**src/rtl/pss_peak_selector.sv**
```systemverilog
// -----------------------------------------------------------------------------
// pss_peak_selector
//
// Purpose:
//   Arbitrates the peak flags of N_DET per-N_id_2 PSS peak detectors that share
//   one sample strobe. The first peak opens a collection window of COLLECT_LEN
//   valid samples. The strongest peak in that window becomes a single decision.
//   The decision carries the winning N_id_2, the sample index of the peak and
//   its score. After the decision, HOLDOFF_LEN valid samples are ignored so
//   that one PSS produces exactly one decision.
//
// Ports:
//   clk_i             clock
//   reset_i           asynchronous, active-high reset
//   s_axis_in_tvalid  sample strobe common to all detectors
//   peak_detected_i   bit k = peak flag of detector k
//   score_i           detector k score at [k*IN_DW +: IN_DW], unsigned
//   valid_o           one-cycle pulse marking a decision
//   N_id_2_o          winning detector index (held until the next decision)
//   sample_idx_o      sample index of the winning peak (held)
//   score_o           winning score (held)
//   busy_o            high whenever the selector is not idle
// -----------------------------------------------------------------------------
module pss_peak_selector #(
    parameter  int IN_DW       = 32,
    parameter  int N_DET       = 3,
    parameter  int COLLECT_LEN = 16,
    parameter  int HOLDOFF_LEN = 64,
    parameter  int CNT_DW      = 32,
    localparam int IDX_W       = (N_DET > 1) ? $clog2(N_DET) : 1
) (
    input  logic                   clk_i,
    input  logic                   reset_i,
    input  logic                   s_axis_in_tvalid,
    input  logic [N_DET-1:0]       peak_detected_i,
    input  logic [N_DET*IN_DW-1:0] score_i,
    output logic                   valid_o,
    output logic [IDX_W-1:0]       N_id_2_o,
    output logic [CNT_DW-1:0]      sample_idx_o,
    output logic [IN_DW-1:0]       score_o,
    output logic                   busy_o
);

    localparam int WIN_W  = (COLLECT_LEN > 1) ? $clog2(COLLECT_LEN + 1) : 1;
    localparam int HOLD_W = (HOLDOFF_LEN > 1) ? $clog2(HOLDOFF_LEN + 1) : 1;

    typedef enum logic [1:0] {
        IDLE,
        COLLECT,
        HOLDOFF
    } state_t;

    state_t             state, state_n;
    logic [CNT_DW-1:0]  sample_cnt;
    logic [WIN_W-1:0]   win_cnt, win_cnt_n;
    logic [HOLD_W-1:0]  hold_cnt, hold_cnt_n;

    logic [IDX_W-1:0]   best_idx, best_idx_n;
    logic [IN_DW-1:0]   best_score, best_score_n;
    logic [CNT_DW-1:0]  best_sample, best_sample_n;
    logic               decide;

    logic               cand_any;
    logic [IDX_W-1:0]   cand_idx;
    logic [IN_DW-1:0]   cand_score;

    // Per-sample candidate. Scanning upward and replacing only on a strictly
    // greater score makes the lowest detector index win ties.
    always_comb begin
        cand_any   = 1'b0;
        cand_idx   = '0;
        cand_score = '0;
        for (int k = 0; k < N_DET; k++) begin
            if (peak_detected_i[k] &&
                (!cand_any || (score_i[k*IN_DW +: IN_DW] > cand_score))) begin
                cand_any   = 1'b1;
                cand_idx   = IDX_W'(k);
                cand_score = score_i[k*IN_DW +: IN_DW];
            end
        end
    end

    // Next-state logic. Nothing moves on cycles without a sample strobe.
    // win_cnt counts the window samples already taken. The sample that
    // brings the window to COLLECT_LEN is compared first and then decided on.
    always_comb begin
        state_n       = state;
        win_cnt_n     = win_cnt;
        hold_cnt_n    = hold_cnt;
        best_idx_n    = best_idx;
        best_score_n  = best_score;
        best_sample_n = best_sample;
        decide        = 1'b0;

        if (s_axis_in_tvalid) begin
            case (state)
                IDLE: begin
                    if (cand_any) begin
                        best_idx_n    = cand_idx;
                        best_score_n  = cand_score;
                        best_sample_n = sample_cnt;
                        win_cnt_n     = WIN_W'(1);
                        state_n       = COLLECT;
                        if (COLLECT_LEN == 1) begin
                            decide = 1'b1;
                        end
                    end
                end
                COLLECT: begin
                    win_cnt_n = win_cnt + WIN_W'(1);
                    if (cand_any && (cand_score > best_score)) begin
                        best_idx_n    = cand_idx;
                        best_score_n  = cand_score;
                        best_sample_n = sample_cnt;
                    end
                    if (win_cnt == WIN_W'(COLLECT_LEN - 1)) begin
                        decide = 1'b1;
                    end
                end
                HOLDOFF: begin
                    // Peaks are ignored here, including on the last counted sample.
                    if (hold_cnt == HOLD_W'(HOLDOFF_LEN - 1)) begin
                        hold_cnt_n = '0;
                        state_n    = IDLE;
                    end else begin
                        hold_cnt_n = hold_cnt + HOLD_W'(1);
                    end
                end
                default: begin
                    state_n = IDLE;
                end
            endcase
        end

        if (decide) begin
            win_cnt_n  = '0;
            hold_cnt_n = '0;
            state_n    = (HOLDOFF_LEN == 0) ? IDLE : HOLDOFF;
        end
    end

    // State, counters and the registered decision outputs. The outputs take
    // their values from the post-comparison best, so the deciding sample's
    // own peak can still win the window.
    always_ff @(posedge clk_i or posedge reset_i) begin
        if (reset_i) begin
            state        <= IDLE;
            sample_cnt   <= '0;
            win_cnt      <= '0;
            hold_cnt     <= '0;
            best_idx     <= '0;
            best_score   <= '0;
            best_sample  <= '0;
            valid_o      <= 1'b0;
            N_id_2_o     <= '0;
            sample_idx_o <= '0;
            score_o      <= '0;
            busy_o       <= 1'b0;
        end else begin
            state       <= state_n;
            win_cnt     <= win_cnt_n;
            hold_cnt    <= hold_cnt_n;
            best_idx    <= best_idx_n;
            best_score  <= best_score_n;
            best_sample <= best_sample_n;
            valid_o     <= decide;
            busy_o      <= (state_n != IDLE);
            if (s_axis_in_tvalid) begin
                sample_cnt <= sample_cnt + CNT_DW'(1);
            end
            if (decide) begin
                N_id_2_o     <= best_idx_n;
                sample_idx_o <= best_sample_n;
                score_o      <= best_score_n;
            end
        end
    end

endmodule

```
**config.mk**
```make
export PLATFORM = ihp-sg13g2
export DESIGN_NAME = pss_peak_selector
export DESIGN_NICKNAME = d
export VERILOG_FILES = /design/src/rtl/pss_peak_selector.sv
export SDC_FILE = /design/constraint.sdc
export NUM_CORES = 1
export LEC_CHECK = 0
export ABC_AREA = 1
export BUFFER_PORTS_ARGS = -buffer_cell sg13g2_buf_1
export CAP_MARGIN = 20
export CORE_ASPECT_RATIO = 0.75
export CORE_MARGIN = 20
export CORE_UTILIZATION = 55
export DETAILED_ROUTE_END_ITERATION = 16
export HOLD_SLACK_MARGIN = 0.03
export PLACE_DENSITY_LB_ADDON = 0.12
export SYNTH_ARGS = -nofsm -noshare
export SYNTH_HDL_FRONTEND = slang
export SYNTH_SLANG_ARGS = --single-unit
```
**constraint.sdc**
```tcl
create_clock -name clk_i -period 14.5 [get_ports clk_i]
set_input_delay 2.9 -clock clk_i [delete_from_list [all_inputs] [get_ports clk_i]]
set_output_delay 2.9 -clock clk_i [all_outputs]
set_load 0.01 [all_outputs]
```
# After elaboration in Yosys (flattened, before gate mapping)
# Index checks and enable logic that the tools add are counted.
[word_totals]
word_cells = 73
in_bits = 102
regBits = 180
output_inout_bits = 68
[classes]
addsub = 3
n_eq_ne = 5
muxes = 36
n_reduce_logical = 14
order_cmp = 3
[ops]
columns = ["cell", "count"]
rows = [
  ["$mux 32", 9],
  ["$pmux 32 s2", 2],
  ["$gt 32x32->1", 3],
  ["$add 32x1->32 const B", 1],
  ["$mux 7", 4],
  ["$mux 2", 8],
  ["$mux 5", 3],
  ["$pmux 5 s2", 1],
  ["$add 7x1->7 const B", 1],
  ["$eq 7x6->1 const B", 1],
  ["$mux 1", 7],
  ["$pmux 2 s3", 1],
  ["$reduce_bool 2->1", 3],
  ["$add 5x1->5 const B", 1],
  ["$eq 5x4->1 const B", 1],
  ["$pmux 2 s2", 1],
  ["$logic_and 1x1->1", 3],
  ["$ne 3x3->1 const B", 1],
  ["$reduce_and 3->1", 1],
  ["$reduce_bool 3->1", 1],
  ["$eq 2x1->1 const B", 1],
  ["$eq 2x2->1 const B", 1],
  ["$logic_not 1->1", 2],
  ["$logic_not 2->1", 1],
  ["other kinds (2)", 3],
]

# Longest topological paths before layout
# Gate-level depths: netlist (run 1).
[depth]
depth_word = 14
depth_mapped = 64
ltp_nobuf = 56

# Least setup slack after synthesis (run 1)
# No wires, ideal clock.
[synth_path]
kind = "input to register"
from = "input peak_detected_i[0]"
to = "register score_o[6]"
required_ps = 14381
arrival_time_ps = 6616
cell_stages = 54
setup_ps = 119
n_path_buf = 16
path_slack_ps = 7765
path_cell_list = "buf_16 buf_16 buf_16 nand2_2 a22oi_1 nand2b_1 nor2_2 nor2b_2 nand2_1 nand2_1 nand2_2 nand2_2 nand2_2 nand2_2 buf_8 nand2_2 buf_8 buf_16 [... 18 more ...] nor2_1 nand2b_1 nor3_2 inv_1 nor4_2 nand2_1 nand2_1 nand2_2 nand2_2 buf_8 nand2_2 buf_16 buf_16 buf_16 o21ai_1 nand3_1 nand2_1 nand2_1"
[synth_via]
elab_chain_cells = 14
[synth_rtl]
columns = ["element", "line_no", "rtl"]
rows = [
  ["start: declaration", "35", "input logic [N_DET-1:0] peak_detected_i,"],
  ["$mux 32 / $mux 1 (equally long branches)", "74", "if (peak_detected_i[k] &&"],
  ["$gt 32x32->1 / $logic_not 1->1 (equally long branches)", "75", "(!cand_any || (score_i[k*IN_DW +: IN_DW] > cand_score))) begin"],
  ["$logic_or 1x1->1", "75", ""],
  ["$logic_and 1x1->1", "74", ""],
  ["$mux 32 / $mux 1 (equally long branches)", "74", ""],
  ["$gt 32x32->1 / $logic_not 1->1 (equally long branches)", "75", ""],
  ["$logic_or 1x1->1", "75", ""],
  ["$logic_and 1x1->1", "74", ""],
  ["$mux 32", "74", ""],
  ["$gt 32x32->1", "111", "if (cand_any && (cand_score > best_score)) begin"],
  ["$logic_and 1x1->1", "111", ""],
  ["$mux 32", "111", ""],
  ["$pmux 32 s2 *", "96", "case (state)"],
  ["$mux 32 *", "95", "if (s_axis_in_tvalid) begin"],
  ["named net best_score_n[6]", "59", "logic [IN_DW-1:0] best_score, best_score_n;"],
  ["end signal: assignment", "174", "score_o <= best_score_n;"],
  ["end: declaration", "40", "output logic [IN_DW-1:0] score_o,"],
]
# The timed path passes the listed nets; every way through them passes the cells marked *.
# A chain may end at the register's enable or synchronous reset.

# Final worst setup path (run 1)
[layout_path]
from = "input peak_detected_i[0]"
to = "register score_o[1]"
# Same word-level chain as after synthesis.

==> impl_results.md, run 1 <==
* Post-synthesis xor/xnor area fraction at 0.0199
* Pleak at 1140 nW
* Drt pass-1 iters at 5
* CTS buffer count at 49
* Synth Cell Area at 0.0241 mm²
* Simple-Gate Fraction of Synth Area at 0.406
* Min Clock Period, post-route at 9.44 ns
* Hold_ws at 0.276 ns
* Worst hold path cell count at 2
* R2r endpoint: score_o[1]
* Nets@finish at 2356
* Post-CTS Hold Buffers at 0
* Worst Hold Class: flop to flop
* CP endpoint kind: flop
* Placed Instance Area at 0.0247 mm²
* Worst EP arrival at 9.69 ns
* Clock transition at the registers of the reported paths at 0.03 ns
* Hold path start: hold_cnt[6]
* Worst relative slew slack at 0.776
* Compound-gate portion of the synthesized area at 0.0877
* Outcome: finished with violations
* R2R setup slack at 11.69 ns
* Postcts setup bufs at 0
* Failing checks: fanout limit
* CP top delay family: simple AND/OR/NAND/NOR gates
* Main combinational cell family by area after synthesis: simple AND/OR/NAND/NOR gates
* Crit-path slowest cell: nand4_1
* Max Clk Rate at 106 MHz
* Final hold violations at 0
* Core ar. at 0.0428 mm²
* IO Pins at 170
* DR WL/cell at 21.8 µm
* Clk root buf: buf_8
* Synthesized flop and latch total at 180
* Hold EP: hold_cnt[6]
* DIE WIDTH at 282 µm
* Post-DR vias/cell at 5.66
* First-pass GRT wire length at 81000 µm
* Final setup viols at 0
* Final core occ at 0.614
* Worst Path Max Fanout at 8
* Die Ht at 221 µm
* Initial antenna violation count at 0
* # clock sinks at 180
* DR iter-0 viols at 571
* Multi-input gate area at 0.0124 mm²
* DRT antenna net count at 0
* CP bufs+invs at 16
* Reg2Reg Depth at 17
* Top FF cell, synth: dfrbpq_1
* Clock buffer depth at 3
* N_taps at 0
* Synth unique cells at 36
* Share of layout cells above drive strength 1 at 0.0530
* Drt drc at 0
* Crit Path Category: input port to flop
* Most frequent CP cell: buf_1
* Mux cell area share after synthesis at 0.000754
* Post-Syn Area per Cell at 12.1 µm²
* Mapped Cells at 1996
* PortBufs at 169
* Final wirelength at 49300 µm
* Final slew viol count at 0
* Unrepaired setup endpoints after global routing: no
* Skew-Pair Late Insertion Delay at 0.38 ns
* Final Cell Area at 0.0263 mm²
* Post-detail-place hpwl at 40000 µm
* Max-fanout violation count at 1
* Critical Path Source Type: input port
* CTS H-Tree Depth at 5
* Vias in the first global route at 12900
* Layout Skew at 0.00710 ns
* Antenna Diode Count at 0
* Num rows at 47
* Overflow after GRT at 0
* RePlAce Congestion at 0.548
* MaxCap Viol Count at 0
* Commonest non-fill, non-tap cell in the layout: nand2_1
* Tot GR Track Use at 0.106
* Maximum VDD drop at 2.10 mV
* TNS Setup at 0 ns
* Die footprint at 0.0623 mm²
* Max incr delay on CP at 0.47 ns
* Worst-Margin Slew at 0.561 ns
* Most frequent cells in the layout: nand2_1 (721), buf_1 (319), inv_1 (228), nand3_1 (210), dfrbpq_1 (180)
* Initial Util at 0.562
* Post-cts sizing count at 0
* # fillers at 2444
* PD cells at 71.3 mW/mm²
* Synth Net Count at 2098
* Largest net degree at the start of global routing at 17
* CTS tree: built
* Ys Warns at 1
* DR vias at 12800
* Period utilization at 0.651
* Register Area at 0.00882 mm²
* Post-synthesis sequential area ratio at 0.366
* Critical R2R Launch: best_score[23]
* Syn-to-layout area delta at 9.33%
* Required time worst endpoint at 14.75 ns
-- cells by family after synthesis --
group	Yosys count
AND/OR/NAND/NOR	1222
buffers and inverters	334
AO/OA/AOI/OAI	226
flip-flops	180
XOR/XNOR	33
multiplexers	1
-- per-layer routing --
layer	global-route usage	routed length, µm
Metal2	0.256	25300
Metal3	0.176	22800
Metal4	0.000495	1120
Metal5	0	0
-- cell type report --
cell class	count	area share
multi-input cells	1482	0.470
flip-flops and latches	180	0.335
repair buffers	319	0.0880
clock buffers	49	0.0572
inverters	222	0.0466
clock inverters	12	0.00248
-- metrics by stage --
stage          std cells  power (mW)  worst slack [ns]
2_1_floorplan       1996        1.32              7.76
3_3_place_gp        2203        1.37              5.01
3_5_place_dp        2203        1.38              4.75
4_1_cts             2264        1.87              5.14
5_1_grt             2264        1.98              4.26
6_report            2264        1.88              5.06
-- registers in the layout (all words and copies together), names as in the netlist --
register / flops
hold_cnt: 7
best_idx: 2
valid_o: 1
busy_o: 1
sample_idx_o: 32
best_score: 32
best_sample: 32
win_cnt: 5
N_id_2_o: 2
sample_cnt: 32
score_o: 32
state: 2
-- synthesized netlist by cell type (3+ instances only) --
library cell | count | area [µm²]
xnor2_1 | 31 | 450
nand2_1 | 721 | 5230
and2_1 | 11 | 99.8
buf_16 | 14 | 635
buf_1 | 63 | 457
o21ai_1 | 118 | 1070
nor3_1 | 19 | 172
inv_2 | 4 | 29.0
nand3b_1 | 10 | 127
nor3_2 | 5 | 81.6
a21oi_1 | 86 | 780
nand4_1 | 6 | 65.3
a21o_1 | 3 | 38.1
nor2_2 | 12 | 131
nor2_1 | 126 | 914
nand2_2 | 42 | 457
buf_8 | 14 | 330
a21oi_2 | 3 | 43.5
inv_1 | 216 | 1180
nand3_1 | 210 | 1910
nor4_1 | 3 | 32.7
dfrbpq_1 | 180 | 8820
buf_4 | 5 | 72.6
nand2b_1 | 24 | 218
nor2b_1 | 25 | 227
buf_2 | 16 | 145
a22oi_1 | 15 | 163
-- worst max path at each step --
stage	start	endpoint	slack, ns	cells after the start
5_1_grt	peak_detected_i[0]	sample_idx_o[6]	4.26	54
2_1_floorplan	peak_detected_i[0]	score_o[6]	7.76	54
3_5_place_dp	peak_detected_i[0]	score_o[1]	4.75	52
3_3_place_gp	peak_detected_i[0]	sample_idx_o[7]	5.01	54
6_report	peak_detected_i[0]	score_o[1]	5.06	52
4_1_cts	peak_detected_i[0]	score_o[1]	5.14	52
-- worst min-delay path, cell delays in order, from the launching register on --
cell	delay, ns
dfrbpq_1	0.16
inv_1	0.04
nor2_1	0.04
-- power by group --
group	internal, mW	switching (mW)	total, mW
combinational	0.168	0.331	0.499
sequential	0.830	0.0504	0.880
clock	0.330	0.165	0.496
Power figures use the tool's default switching activity.
==> run 2: changes to the inputs <==
- ABC_AREA: 1 -> 0
- CORE_UTILIZATION: 55 -> 54
- clock period: 14.5 -> 8.5 ns (I/O delays scaled with it)
==> run 2 against run 1 <==
Net effect:
- clock skew increased by 0.0021 ns
- sequential share of layout area increased by 1.0 points
- final area decreased by 3.0%
- synthesized cell count decreased by 20%
- sequential power increased by 82%
- worst setup slack got worse by 4.4 ns
- count of clock-buffer cells in the layout unchanged
- clock power increased by 69%
- the flow still finishes with violations (fanout limit)
- combinational power increased by 79%
- global-route usage increased by 0.48 points
==> impl_results.md, run 2 <==
* DRT antenna net count at 0 (unchanged)
* Worst Hold Class: flop to flop (unchanged)
* Outcome: finished with violations (unchanged)
* Total power at 3.34 mW (was 1.88 mW)
* Crit Path Category: input port to flop (unchanged)
* Max Clk Rate at 127 MHz
* Failing checks: fanout limit (unchanged)
* Num rows at 46 (was 47)
* Max-fanout violation count at 1 (unchanged)
* Period utilization at 0.924
* Drt drc at 0 (unchanged)
* Top cell type's share of synthesized area at 0.382 (was 0.366)
* Nets@finish at 1934 (was 2356)
* CTS tree: built (unchanged)
* First-pass GRT wire length at 81600 µm (was 81000 µm)
* Post-detail-place hpwl at 41500 µm (was 40000 µm)
* Post-Syn Area per Cell at 14.5 µm² (was 12.1 µm²)
* Final wirelength at 51800 µm (was 49300 µm)
* Postcts setup bufs at 0 (unchanged)
* Die Ht at 219 µm (was 221 µm)
* Overflow after GRT at 0 (unchanged)
* PD cells at 131 mW/mm² (was 71.3 mW/mm²)
* Crit-path slowest cell: a221oi_1 (was nand4_1)
* Worst-Margin Slew at 0.518 ns (was 0.561 ns)
* Top-count cell post-synth: dfrbpq_1 (was nand2_1)
* Worst hold path cell count at 1 (was 2)
* Initial antenna violation count at 0 (unchanged)
* Maximum VDD drop at 1.87 mV (was 2.10 mV)
* Clock transition at the registers of the reported paths at 0.03 ns (about the same)
* Mapped Cells at 1592 (was 1996)
* DR WL/cell at 28.1 µm (was 21.8 µm)
* # clock sinks at 180 (unchanged)
* Synth cell count leaders: dfrbpq_1 (180), inv_1 (130), nand2_1 (130) (was nand2_1 (721), inv_1 (216), nand3_1 (210))
* Syn-to-layout area delta at 10.6% (was 9.33%)
* Clock buffer depth at 3 (unchanged)
* Final setup viols at 0 (unchanged)
* Post-CTS Hold Buffers at 0 (unchanged)
* Synth area leader: dfrbpq_1 (unchanged)
* RePlAce Congestion at 0.542 (was 0.548)
* Placed Instance Area at 0.0239 mm² (was 0.0247 mm²)
* CTS buffer count at 49 (unchanged)
* Post-synthesis sequential area ratio at 0.382 (was 0.366)
* Layout Skew at 0.00922 ns (was 0.00710 ns)
* Largest net degree at the start of global routing at 17 (unchanged)
* Clk root buf: buf_8 (unchanged)
* Synthesized flop and latch total at 180 (unchanged)
* Most frequent cells in the layout: buf_1 (301), dfrbpq_1 (180), inv_1 (142), nand2_1 (130), a21oi_1 (108) (was nand2_1 (721), buf_1 (319), inv_1 (228), nand3_1 (210), dfrbpq_1 (180))
* Metal4 wire len at 962 µm (was 1120 µm)
* Worst EP arrival at 8.10 ns (was 9.69 ns)
* Final Cell Area at 0.0255 mm² (was 0.0263 mm²)
* R2R setup slack at 4.80 ns (was 11.69 ns)
* Core ar. at 0.0414 mm² (was 0.0428 mm²)
* Required time worst endpoint at 8.75 ns (was 14.75 ns)
* Most frequent CP cell: a221oi_1 (was buf_1)
* Hold EP: win_cnt[4] (was hold_cnt[6])
* Die footprint at 0.0610 mm² (was 0.0623 mm²)
* DR vias at 12100 (was 12800)
* IO Pins at 170 (unchanged)
* Antenna Diode Count at 0 (unchanged)
* MaxCap Viol Count at 0 (unchanged)
* Top FF cell, synth: dfrbpq_1 (unchanged)
* Initial Util at 0.557 (was 0.562)
* Metal2 WL at 25500 µm (was 25300 µm)
* DR iter-0 viols at 720 (was 571)
* Share of layout cells above drive strength 1 at 0.0429 (was 0.0530)
* R2r endpoint: sample_cnt[31] (was score_o[1])
* Critical Path Source Type: input port (unchanged)
* Reg2Reg Depth at 21 (was 17)
* Register Area at 0.00882 mm² (unchanged)
* N_taps at 0 (unchanged)
* Ys Warns at 1 (unchanged)
* DIE WIDTH at 279 µm (was 282 µm)
* Synth Cell Area at 0.0231 mm² (was 0.0241 mm²)
* Worst Path Max Fanout at 8 (unchanged)
* Final slew viol count at 0 (unchanged)
* Synth unique cells at 37 (was 36)
* Pleak at 1120 nW (was 1140 nW)
* Post-DR vias/cell at 6.55 (was 5.66)
* CP endpoint kind: flop (unchanged)
* Min Clock Period, post-route at 7.86 ns
* Vias in the first global route at 12400 (was 12900)
* Commonest non-fill, non-tap cell in the layout: buf_1 (was nand2_1)
* Unrepaired setup endpoints after global routing: no (unchanged)
* Metal3 routed WL at 25300 µm (was 22800 µm)
* Skew-Pair Late Insertion Delay at 0.37 ns (was 0.38 ns)
* # fillers at 2249 (was 2444)
* Multi-input gate area at 0.0121 mm² (was 0.0124 mm²)
* CTS H-Tree Depth at 5 (unchanged)
* Synth Net Count at 1694 (was 2098)
* Tot GR Track Use at 0.111 (was 0.106)
* Hold path start: win_cnt[4] (was hold_cnt[6])
* Drt pass-1 iters at 4 (was 5)
* PortBufs at 169 (unchanged)
* Critical R2R Launch: sample_cnt[0] (was best_score[23])
* Final hold violations at 0 (unchanged)
* Synth top area cells: dfrbpq_1 (38%), mux2_1 (5.7%), a21oi_1 (4.2%), nand2_1 (4.1%), a21o_1 (4.0%) (was dfrbpq_1 (37%), nand2_1 (22%), nand3_1 (7.9%), inv_1 (4.9%), o21ai_1 (4.4%))
* Max incr delay on CP at 0.45 ns (was 0.47 ns)
* TNS Setup at 0 ns (unchanged)
* Worst relative slew slack at 0.793 (was 0.776)
* Post-cts sizing count at 0 (unchanged)
[run 2: cell count changes in the layout (fill, tap and decap cells not counted), moves of 31 or more]
| cell | before | now |
|---|---|---|
| nand2_1 | 721 | 130 |
| nand3_1 | 210 | 77 |
| inv_1 | 228 | 142 |
| mux2_1 | 1 | 72 |
| a21o_1 | 3 | 72 |
| nor3_1 | 19 | 77 |
| a22oi_1 | 15 | 71 |
| nor4_1 | 3 | 49 |
| a221oi_1 | 1 | 44 |
| nand2_2 | 42 | 3 |
| o21ai_1 | 118 | 87 |
[run 2: critical path: cells and delay by family]
family                 cells  cell delay, ns
AOI/OAI and AO/OA         10            2.32
muxes                      2            0.36
and+or+nand+nor            9            2.12
buffers and inverters      9            1.60
[run 2: cell type report]
class	instances	share of cell area
clock buffer	49	0.0589
clock inverter	12	0.00256
inverter	131	0.0282
multi-input combinational	1155	0.473
sequential	180	0.346
timing repair buffer	315	0.0918
[run 2: report_power, final]
| part | internal, mW | switching (mW) | total [mW] |
|---|---|---|---|
| Combinational | 0.371 | 0.523 | 0.894 |
| Clock | 0.562 | 0.277 | 0.840 |
| Sequential | 1.47 | 0.131 | 1.60 |
| Total | 2.40 | 0.931 | 3.34 |
[run 2: cells by family after synthesis]
family	synth area share
xor+xnor	0.0384
buf+inv	0.0947
compound gates	0.179
flops	0.382
simple gates	0.247
mux	0.0592
[run 2: worst max-delay path by stage]
| stage | slack, ns | startpoint | to | cells past startpoint |
|---|---|---|---|---|
| global placement | 0.59 | peak_detected_i[0] | best_sample[25] | 30 |
| finish | 0.64 | peak_detected_i[0] | best_sample[26] | 30 |
| CTS | 0.71 | peak_detected_i[0] | best_sample[26] | 30 |
| global route | 0.14 | peak_detected_i[0] | best_sample[21] | 30 |
| floorplan | 2.64 | score_i[63] | best_sample[14] | 33 |
| detailed placement | 0.33 | peak_detected_i[0] | best_sample[22] | 30 |
[run 2: stage by stage]
step / utilization / cells / setup slack [ns] / hold WS (ns)
after detailed placement: 0.578 / 1781 / 0.335 / 0.265
after CTS: 0.616 / 1842 / 0.710 / 0.275
final: 0.616 / 1842 / 0.645 / 0.278
after global placement: 0.578 / 1781 / 0.589 / 0.262
after floorplan: - / 1592 / 2.64 / 0.252
after global routing: 0.616 / 1842 / 0.136 / 0.297
[run 2: routing by layer]
layer / part of all wire / up-vias / global-route usage
Metal5: 0.00023 / - / 0
Metal4: 0.019 / 3 / 0.000635
Metal3: 0.49 / 222 / 0.195
Metal2: 0.49 / 5631 / 0.253
Metal1: - / 6202 / -
==> run 3: changes to the inputs <==
- ABC_AREA: 0 -> 1
==> run 3 against run 2 <==
Net effect:
- wire length shrank 4.6%
- combinational power shrank 5.1%
- clock power is essentially flat
- the flow still finishes with violations (fanout limit)
- sequential cell count is the same
- utilization shrank 0.80 points
- sequential share of layout area shrank 1.0 points
- total power shrank 4.4%
- worst hold slack gained 0.0036 ns
- register-to-register slack gained 1.1 ns
- largest cell class unchanged
- fmax grew 5.5%
==> impl_results.md, run 3 (synthesis results as in run 1) <==
* DRT antenna net count at 0 (unchanged)
* Final slew viol count at 0 (unchanged)
* Post-cts sizing count at 0 (unchanged)
* CTS H-Tree Depth at 5 (unchanged)
* Clock buffer depth at 3 (unchanged)
* Core ar. at 0.0432 mm² (was 0.0414 mm²)
* MaxCap Viol Count at 0 (unchanged)
* Critical Path Source Type: input port (unchanged)
* Layout Skew at 0.0109 ns (was 0.00922 ns)
* Worst EP arrival at 7.70 ns (was 8.10 ns)
* Max Clk Rate at 134 MHz (was 127 MHz)
* Final core occ at 0.608 (was 0.616)
* # clock sinks at 180 (unchanged)
* Worst-Margin Slew at 0.497 ns (was 0.518 ns)
* Initial Util at 0.557 (about the same)
* DIE WIDTH at 284 µm (was 279 µm)
* Overflow after GRT at 0 (unchanged)
* Commonest non-fill, non-tap cell in the layout: nand2_1 (was buf_1)
* Worst Path Max Fanout at 8 (unchanged)
* Final wirelength at 49400 µm (was 51800 µm)
* Clock transition at the registers of the reported paths at 0.03 ns (about the same)
* Max incr delay on CP at 0.46 ns (was 0.45 ns)
* Post-route setup slack at 1.06 ns (was 0.645 ns)
* Worst Hold Class: flop to flop (unchanged)
* Outcome: finished with violations (unchanged)
* Initial antenna violation count at 0 (unchanged)
* Maximum VDD drop at 8.49 mV (was 1.87 mV)
* CP endpoint kind: flop (unchanged)
* N_taps at 0 (unchanged)
* Hold_ws at 0.282 ns (was 0.278 ns)
* Pre-CTS setup slack at 0.697 ns (was 0.335 ns)
* Num rows at 47 (was 46)
* Total power at 3.19 mW (was 3.34 mW)
* Min Clock Period, post-route at 7.44 ns (was 7.86 ns)
* DR vias at 12900 (was 12100)
* Post-DR vias/cell at 5.68 (was 6.55)
* Vias in the first global route at 12800 (was 12400)
* Drt drc at 0 (unchanged)
* Pleak at 1160 nW (was 1120 nW)
* Unrepaired setup endpoints after global routing: no (unchanged)
* Failing checks: fanout limit (unchanged)
* Die Ht at 223 µm (was 219 µm)
* Most frequent CP cell: buf_1 (was a221oi_1)
* Placed cell count at 2203 (was 1781)
* Required time worst endpoint at 8.76 ns (was 8.75 ns)
* Post-detail-place hpwl at 39800 µm (was 41500 µm)
* IO Pins at 170 (unchanged)
* Largest net degree at the start of global routing at 17 (unchanged)
* CTS tree: built (unchanged)
* Crit Path Category: input port to flop (unchanged)
* Final Cell Area at 0.0263 mm² (was 0.0255 mm²)
* Skew-Pair Late Insertion Delay at 0.38 ns (was 0.37 ns)
* RePlAce Congestion at 0.530 (was 0.542)
* Nets@finish at 2356 (was 1934)
* Crit-path slowest cell: nand4_1 (was a221oi_1)
* Antenna Diode Count at 0 (unchanged)
* Max-fanout violation count at 1 (unchanged)
* DR iter-0 viols at 618 (was 720)
* Placed Instance Area at 0.0247 mm² (was 0.0239 mm²)
* CTS buffer count at 49 (unchanged)
* PD cells at 121 mW/mm² (was 131 mW/mm²)
* Most frequent cells in the layout: nand2_1 (721), buf_1 (319), inv_1 (228), nand3_1 (210), dfrbpq_1 (180) (was buf_1 (301), dfrbpq_1 (180), inv_1 (142), nand2_1 (130), a21oi_1 (108))
* Share of layout cells above drive strength 1 at 0.0530 (was 0.0429)
* TNS Setup at 0 ns (unchanged)
* Postcts setup bufs at 0 (unchanged)
* DR WL/cell at 21.8 µm (was 28.1 µm)
* Syn-to-layout area delta at 9.33% (was 10.6%)
* Post-Layout Cell Count at 2264 (was 1842)
* Drt pass-1 iters at 5 (was 4)
* PortBufs at 169 (unchanged)
* Die footprint at 0.0632 mm² (was 0.0610 mm²)
* # fillers at 2484 (was 2249)
* First-pass GRT wire length at 80400 µm (was 81600 µm)
* Tot GR Track Use at 0.104 (was 0.111)
* Worst relative slew slack at 0.802 (was 0.793)
* Clk root buf: buf_8 (unchanged)
* Final hold violations at 0 (unchanged)
* Period utilization at 0.876 (was 0.924)
* Final setup viols at 0 (unchanged)
* Post-CTS Hold Buffers at 0 (unchanged)
[run 3: power by group]
part	internal [mW]	switching, mW	total (mW)
Combinational	0.285	0.563	0.848
Sequential	1.42	0.0851	1.50
Clock	0.563	0.276	0.839
[run 3: final timing paths]
check,cells past startpoint,from,end,slack [ns]
max,50,peak_detected_i[0],sample_idx_o[23],1.06
min,1,sample_cnt[15],sample_cnt[15],0.28
max reg2reg,19,best_score[23],sample_idx_o[23],5.89
min reg2reg,1,sample_cnt[15],sample_cnt[15],0.28
max in group asynchronous,6,reset_i,N_id_2_o[1],5.77
min in group asynchronous,2,reset_i,sample_cnt[1],1.75
[run 3: critical path, delay by kind of cell]
family | cells | cell delay [ns]
buf+inv | 13 | 2.35
compound gates | 3 | 0.37
simple gates | 34 | 3.29
[run 3: area by class of cell]
| cell class | count | area (µm²) | area share |
|---|---|---|---|
| Multi-Input combinational cell | 1482 | 12400 | 0.470 |
| Sequential cell | 180 | 8820 | 0.335 |
| Timing Repair Buffer | 319 | 2320 | 0.0880 |
| Clock buffer | 49 | 1500 | 0.0572 |
| Inverter | 222 | 1230 | 0.0466 |
| Clock inverter | 12 | 65.3 | 0.00248 |
[run 3: layer usage]
layer	GRT usage	up-vias	routed length, µm
Metal1	-	6922	-
Metal2	0.260	5651	26100
Metal3	0.166	286	21800
Metal4	0.00203	5	1440
Metal5	0	-	41
